## config.mk

```make
export PLATFORM = asap7
export DESIGN_NAME = bellek_dma
export DESIGN_NICKNAME = d
export VERILOG_FILES = /design/src/rtl/bellek_dma.sv
export SDC_FILE = /design/constraint.sdc
export NUM_CORES = 1
export LEC_CHECK = 0
export ABC_CLOCK_PERIOD_IN_PS = 860
export BUFFER_PORTS_ARGS = -buffer_cell BUFx3_ASAP7_75t_R
export CAP_MARGIN = 10
export CORE_MARGIN = 1
export CORE_UTILIZATION = 59
export CORNER = BC
export CTS_CLUSTER_SIZE = 40
export DETAILED_ROUTE_END_ITERATION = 10
export GPL_TIMING_DRIVEN = 0
export PLACE_DENSITY = 0.89
export SLEW_MARGIN = 20
export SYNTH_ARGS = -nofsm -noshare
export SYNTH_HDL_FRONTEND = slang
export SYNTH_SLANG_ARGS = --single-unit
export TNS_END_PERCENT = 50
```

## constraint.sdc

```tcl
# times in ps, capacitances in fF
create_clock -name clk -period 860 [get_ports clk]
set_input_delay 43 -clock clk [delete_from_list [all_inputs] [get_ports clk]]
set_output_delay 43 -clock clk [all_outputs]
set_load 5 [all_outputs]
```

## src/rtl/bellek_dma.sv

```systemverilog
// Word-by-word memory-to-memory copy engine driving a single-port RAM with a registered read port.
// Optional running checksum of written words is enabled by defining BELLEK_DMA_CHECKSUM_EN.
module bellek_dma #(
    parameter int AW = 8,
    parameter int DW = 32
) (
    input  logic          clk,
    input  logic          rst_n,
    input  logic          start,
    input  logic          abort,
    input  logic [AW-1:0] src,
    input  logic [AW-1:0] dst,
    input  logic [AW:0]   len,
    output logic          busy,
    output logic          done,
    output logic          aborted,
    output logic [AW:0]   count,
    output logic [AW-1:0] mem_a,
    output logic [DW-1:0] mem_d,
    output logic          mem_we,
    input  logic [DW-1:0] mem_q
`ifdef BELLEK_DMA_CHECKSUM_EN
    ,
    output logic [DW-1:0] checksum
`endif
);

    typedef enum logic [1:0] {
        IDLE  = 2'd0,
        READ  = 2'd1,
        WRITE = 2'd2,
        FIN   = 2'd3
    } state_t;

    state_t        state;
    logic [AW-1:0] src_reg;
    logic [AW-1:0] dst_reg;
    logic [AW:0]   len_reg;
    logic [AW:0]   count_inc;

    assign count_inc = count + 1'b1;

    // The RAM read port already holds the word fetched in READ, so it feeds the write data directly.
    assign mem_d = mem_q;

    always_ff @(posedge clk or negedge rst_n) begin
        if (!rst_n) begin
            state   <= IDLE;
            src_reg <= '0;
            dst_reg <= '0;
            len_reg <= '0;
            count   <= '0;
            busy    <= 1'b0;
            done    <= 1'b0;
            aborted <= 1'b0;
            mem_a   <= '0;
            mem_we  <= 1'b0;
        end else begin
            done    <= 1'b0;
            aborted <= 1'b0;
            case (state)
                IDLE: begin
                    mem_we <= 1'b0;
                    if (start) begin
                        src_reg <= src;
                        dst_reg <= dst;
                        len_reg <= len;
                        count   <= '0;
                        busy    <= 1'b1;
                        if (len != '0) begin
                            state <= READ;
                            mem_a <= src;
                        end else begin
                            state <= FIN;
                            done  <= 1'b1;
                        end
                    end
                end
                READ: begin
                    if (abort) begin
                        state   <= FIN;
                        aborted <= 1'b1;
                    end else begin
                        state  <= WRITE;
                        mem_a  <= dst_reg + count[AW-1:0];
                        mem_we <= 1'b1;
                    end
                end
                WRITE: begin
                    // The write in this cycle always lands, even when abort is raised.
                    count  <= count_inc;
                    mem_we <= 1'b0;
                    if (abort) begin
                        state   <= FIN;
                        aborted <= 1'b1;
                    end else if (count_inc == len_reg) begin
                        state <= FIN;
                        done  <= 1'b1;
                    end else begin
                        state <= READ;
                        mem_a <= src_reg + count_inc[AW-1:0];
                    end
                end
                FIN: begin
                    state  <= IDLE;
                    busy   <= 1'b0;
                    mem_we <= 1'b0;
                end
                default: begin
                    state  <= IDLE;
                    busy   <= 1'b0;
                    mem_we <= 1'b0;
                end
            endcase
        end
    end

`ifdef BELLEK_DMA_CHECKSUM_EN
    always_ff @(posedge clk or negedge rst_n) begin
        if (!rst_n) begin
            checksum <= '0;
        end else if (state == IDLE && start) begin
            checksum <= '0;
        end else if (state == WRITE) begin
            checksum <= checksum + mem_q;
        end
    end
`endif

endmodule

```

==> reports/results.ini, run 1 <==
[floorplan]
core-area_um2 = 89.8
chipHeight_um = 11.5
ioPinCount = 114
rows = 35
start_util = 0.597
die_w_um = 11.5
dieArea_um2 = 133

[route]
wl_per_cell_um = 1.88
drc = 0
wl_m4_um = 163
drtIter0Drc = 132
wl_m2_um = 388
ant_nets = 0
route.m3.wl_um = 560
drt-total-wl_um = 1160
vias_per_cell = 6.77
num_vias = 4173
drt_pass1_iterations = 4

[clocking]
cts_tree = done
cts-htree-levels = 2
numCtsBuffers = 5
insertion_delay_ps = 44
path_clk_slew_ps = 35
cts_root_buffer = BUFx2
post_cts_resized = 0
cts.path.max_buffers = 2
hold_buffers = 0
clock-sinks = 48
cts_setup_buffers = 0

[synthesis]
synthArstFlopShare = 1.00
synth_flop_cell = DFFASRHQNx1
netlist_instances = 410
ys_warn_count = 1
yosysTopAreaCell = DFFASRHQNx1
synth-seq-area-share = 0.339
avgSynthCellArea_um2 = 0.131
synth_area_leaders = DFFASRHQNx1 34%, AO21x1 8.0%, BUFx2 6.7%
synth_area_um2 = 53.6
synth_top_area_frac = 0.339
ys_types = 39
synth_seq_cells = 48

[cells_and_area]
layout-drive-gt1-share = 0.443
mostFrequentLayoutCell = BUFx3
layout_common_cells = 81 x BUFx3, 55 x BUFx2, 49 x AO21x1
area_growth_pct = 22.2
fin_nets = 610
antenna_cells = 0

[setup_path]
critical_path_required_ps = 890
path_class = register to register
startpoint = count[0]
worstSetupEndpointType = register
worstPathArrival_ps = 381
worst-path-max-fanout = 10
cp-start-kind = register
r2r-start = count[0]

[pwr]
intPower_uw = 357
clock_power_share = 0.073
p_leak_uw = 0.0364
share_comb_of_total_power = 0.657
switchingPower_uw = 268
p_seq_frac = 0.270
switching_share = 0.429
worst_ir_drop_vdd_mv = 3.38
powerDensity_nw_per_um2 = 9530

[timing]
clock_skew_ps = 5.38
fin_setup_tns_ps = 0
fin_crit_sh = 0.408
period_needed_ps = 351
worst-slew-pin-transition_ps = 147
setup_viol = 0
slew_headroom = 0.541
hold_viol_final = 0
maxSlewViolCount = 0
rsz0062_at_grt = false
max_clock_freq_mhz = 2850
fin_ws_ps = 509

[place]
port-buffer-count = 81
pre_cts_slack_ps = 518
post-dp-hpwl_um = 936
gp_congestion = 0.646

[grt]
grt_pass1_vias = 3856
grt_usage = 0.107
grt_first_pass_wirelength_um = 1850
overflow = 0
grt_max_degree = 49

[status]
outcome = finished, final reports clean

[flow_run]
max_cap_viol_count = 0

[worst_hold_path]
worstHoldPathType = primary input to asynchronous set/reset pin

[synth_stat cells, types with 4 or more instances]
| library cell | number |
|---|---|
| OR4x1 | 4 |
| OA22x2 | 5 |
| AND2x2 | 21 |
| FAx1 | 4 |
| NAND2x1 | 20 |
| INVx1 | 41 |
| AO221x1 | 8 |
| AO22x1 | 4 |
| OA21x2 | 14 |
| OR2x2 | 10 |
| OR3x1 | 14 |
| BUFx2 | 49 |
| DFFASRHQNx1 | 48 |
| XOR2x2 | 6 |
| AND4x1 | 4 |
| AO21x1 | 49 |
| NOR2x1 | 23 |
| OAI21x1 | 7 |
| OA211x2 | 14 |
| XNOR2x2 | 20 |
| AND3x1 | 8 |
| MAJx2 | 5 |
[critical path, stage by stage, from the launching register on]
cell and delay, ps:
DFFASRHQNx1 61, BUFx2 33, XOR2x2 28, FAx1 38
FAx1 34, INVx1 25, OR3x1 16, OA211x2 19
AO21x1 18, AND5x1 31, AO21x1 14, OA31x2 19
[kinds of logic (layout without fill, tap and decap cells)]
family          after synthesis  after routing  share of synthesized area
compound gates              117            117                      0.244
simple gates                115            115                      0.199
fa+ha+maj                     9              9                     0.0275
buf+inv                      92            181                      0.105
flops                        48             48                      0.339
xor+xnor                     28             28                     0.0843
other cells                   1             48                   0.000815
[power groups by stage]
stage	registers (uW)	logic (uW)	clock network [uW]
global route	172	427	48.4
global placement	170	404	0
detailed placement	171	409	0
CTS	169	410	46.1
floorplan	166	349	0
finish	169	411	45.7
[layout make-up]
type | instances | area [um2]
Sequential cell | 48 | 18.2
Clock inverter | 1 | 0.0729
Clock buffer | 7 | 0.671
Fill cell | 510 | 24.2
Buffer | 51 | 3.86
Tie cell | 48 | 2.10
Tap cell | 70 | 2.04
Multi-Input combinational cell | 269 | 29.7
Timing Repair Buffer | 81 | 7.09
Inverter | 41 | 1.79
[path summary, 6_finish.rpt]
check                      slack (ps)  cells past startpoint    endpoint
setup / recovery                  509                     11    mem_a[7]
hold / removal                      2                      1    mem_a[6]
setup reg to reg                  509                     11    mem_a[7]
hold reg to reg                    39                      1    mem_a[2]
max in group asynchronous         810                      1  src_reg[6]
min in group clk                    7                      2  dst_reg[2]
[per-stage QoR]
step                utilization  hold WS [ps]  std cells  instance area (um2)  power, uW
CTS                       0.730          7.22        616                 65.6        624
finish                    0.730          1.64        616                 65.6        625
floorplan                     -          26.1        457                 55.7        515
global route              0.730          5.14        616                 65.6        647
detailed placement        0.722          38.2        608                 64.8        580
global placement          0.722          38.0        608                 64.8        574
[per-layer routing]
metal,up-vias,global-route usage,part of all wire
M2,2199,0.242,0.34
M7,-,0,0
M5,0,0.0322,0.037
M3,342,0.214,0.48
M4,48,0.0347,0.14
M6,0,0,0
M1,1584,-,-
Note: power is estimated with default switching activity, not from simulation.
==> run 2: changes to the inputs <==
--- a/config.mk
+++ b/config.mk
@@ -5,16 +5,16 @@
 export SDC_FILE = /design/constraint.sdc
 export NUM_CORES = 1
 export LEC_CHECK = 0
-export ABC_CLOCK_PERIOD_IN_PS = 860
+export ABC_CLOCK_PERIOD_IN_PS = 284
 export BUFFER_PORTS_ARGS = -buffer_cell BUFx3_ASAP7_75t_R
 export CAP_MARGIN = 10
 export CORE_MARGIN = 1
-export CORE_UTILIZATION = 59
+export CORE_UTILIZATION = 49
 export CORNER = BC
 export CTS_CLUSTER_SIZE = 40
 export DETAILED_ROUTE_END_ITERATION = 10
 export GPL_TIMING_DRIVEN = 0
-export PLACE_DENSITY = 0.89
+export PLACE_DENSITY = 0.79
 export SLEW_MARGIN = 20
 export SYNTH_ARGS = -nofsm -noshare
 export SYNTH_HDL_FRONTEND = slang
==> constraint.sdc (replaced) <==
# times in ps, capacitances in fF
create_clock -name clk -period 284 [get_ports clk]
set_input_delay 14.2 -clock clk [delete_from_list [all_inputs] [get_ports clk]]
set_output_delay 14.2 -clock clk [all_outputs]
set_load 5 [all_outputs]
==> reports/results.ini, run 2 (synthesis gave the netlist of run 1 again) <==
[status]
outcome = finished with violations
violations = negative setup slack

[floorplan]
chipHeight_um = 12.5  ; +8.0%
ioPinCount = 114  ; unchanged
core-area_um2 = 107  ; +19%
die_w_um = 12.5  ; +8.0%
rows = 38  ; +8.6%
start_util = 0.502  ; -0.0956
dieArea_um2 = 155  ; +17%

[setup_path]
crit_path_cell_trace = BUFx6f -> XOR2x2 -> FAx1 -> FAx1 -> INVx1 -> OR3x1 -> OA211x2 -> AO21x1 -> AOI21x1 -> AO221x1 -> OA31x2
cp-start-kind = register
cp_slowest_cell = DFFASRHQNx1
worst-path-max-fanout = 4  ; -6
worstPathArrival_ps = 327  ; -54 ps
regToRegSetupSlack_ps = -14  ; -523 ps
path_class = register to register
worstSetupEndpointType = register
slowest_delay_ps = 51  ; -10 ps
critical_path_required_ps = 313  ; -577 ps
path_common_cell = FAx1

[route]
wl_per_cell_um = 1.86  ; -0.79%
num_vias = 4489  ; +7.6%
drt_pass1_iterations = 4  ; unchanged
drc = 0  ; unchanged
vias_per_cell = 6.60  ; -2.6%
drtIter0Drc = 70  ; -47%
ant_nets = 0  ; unchanged
drt-total-wl_um = 1270  ; +9.5%

[timing]
maxSlewViolCount = 0  ; unchanged
fin_crit_sh = 1.05  ; +0.641
period_needed_ps = 298  ; -53.2 ps
setup_viol = 3  ; +3
clock_skew_ps = 4.04  ; -1.34 ps
rsz0062_at_grt = true
hold_viol_final = 0  ; unchanged
worst-slew-pin-transition_ps = 93.4  ; -53.5 ps
fin_ws_ps = -14.1  ; -523 ps
slew_headroom = 0.708  ; +0.167
max_clock_freq_mhz = 3350  ; +18%

[grt]
grt_usage = 0.102  ; -0.00468
overflow = 0  ; unchanged
grt_first_pass_wirelength_um = 2000  ; +8.3%
grt_pass1_vias = 4295  ; +11%
grt_max_degree = 31  ; -37%

[pwr]
powerDensity_nw_per_um2 = 27900  ; +190%
p_total_uw = 1970  ; +210%
worst_ir_drop_vdd_mv = 12.6  ; +270%
p_leak_uw = 0.0401  ; +10%

[cells_and_area]
antenna_cells = 0  ; unchanged
layout_common_cells = 100 x BUFx2, 91 x BUFx3, 49 x AO21x1
layout-drive-gt1-share = 0.502  ; +0.0584
fillCellCount = 599  ; +17%
mostFrequentLayoutCell = BUFx2
fin_nets = 668  ; +9.5%
final_util = 0.659  ; -0.0708
area_growth_pct = 31.4

[clocking]
cts-htree-levels = 2  ; unchanged
cts_root_buffer = BUFx2
cts.path.max_buffers = 2  ; unchanged
numCtsBuffers = 5  ; unchanged
path_clk_slew_ps = 31  ; -3 ps
insertion_delay_ps = 43  ; about the same
clock-sinks = 48  ; unchanged
cts_tree = done

[place]
post-dp-hpwl_um = 963  ; +2.9%
port-buffer-count = 81  ; unchanged
pre_cts_slack_ps = -54.6  ; -573 ps
gp_congestion = 0.595  ; -7.9%

[worst_hold_path]
worstHoldPathType = primary input to register

[flow_run]
max_cap_viol_count = 0  ; unchanged

## run 2: changes by cell type in the layout (fill, tap and decap cells not counted), sizes merged
cell  change
BUF      +59
INV       -1
## run 2: repair_timing
item,CTS,global route
gates cloned,0,0
pin swaps,5,7
setup buffers,7,4
resized for setup,4,3
endpoints found under the setup margin,6,6
hold endpoints to repair,80,0
hold buffers,47,0
## run 2: layout make-up
type / count / area (um2) / area share
tap: 76 / 2.22 / 0.0314
multi-input combinational: 269 / 29.9 / 0.424
clock buffer: 8 / 0.685 / 0.00972
buffer: 51 / 4.02 / 0.0571
timing repair buffer: 139 / 11.6 / 0.164
inverter: 41 / 1.81 / 0.0256
sequential: 48 / 18.2 / 0.258
tie: 48 / 2.10 / 0.0298
## run 2: path summary, 6_finish.rpt
check | startpoint | end | cells after the start
max | count[1] | mem_a[7] | 11
min | dst[2] | dst_reg[2] | 4
max reg2reg | count[1] | mem_a[7] | 11
min reg2reg | mem_a[5] | mem_a[5] | 1
max in group asynchronous | rst_n | dst_reg[5] | 5
min in group asynchronous | rst_n | src_reg[5] | 4
## run 2: metrics by stage
stage               hold WS [ps]  setup TNS, ps  cell area (um2)  std cells
finish                      4.00          -22.9             70.5        680
global route                1.78          -42.9             70.5        680
CTS                         2.92          -10.7             70.0        676
detailed placement          28.2           -135             65.1        614
global placement            28.0           -122             65.1        614
floorplan                  -2.70          -54.3             55.8        457
## run 2: critical path: cells and delay by family (launching register included)
kind	cells	cell delay, ps
AO/OA/AOI/OAI	5	91
XOR/XNOR	1	27
adder cells (fa/ha/maj)	2	54
buffers and inverters	2	38
flip-flops	1	51
AND/OR/NAND/NOR	1	23
## run 2: per-layer routing
layer / GRT usage / wire length [um]
M7: 0 / 0
M5: 0.0284 / 47
M3: 0.217 / 630
M6: 0 / 0
M2: 0.216 / 410
M4: 0.0359 / 177
## run 2: power breakdown
part	switching [uW]	internal (uW)
logic	643	691
clock network	79.6	48.7
registers	111	394
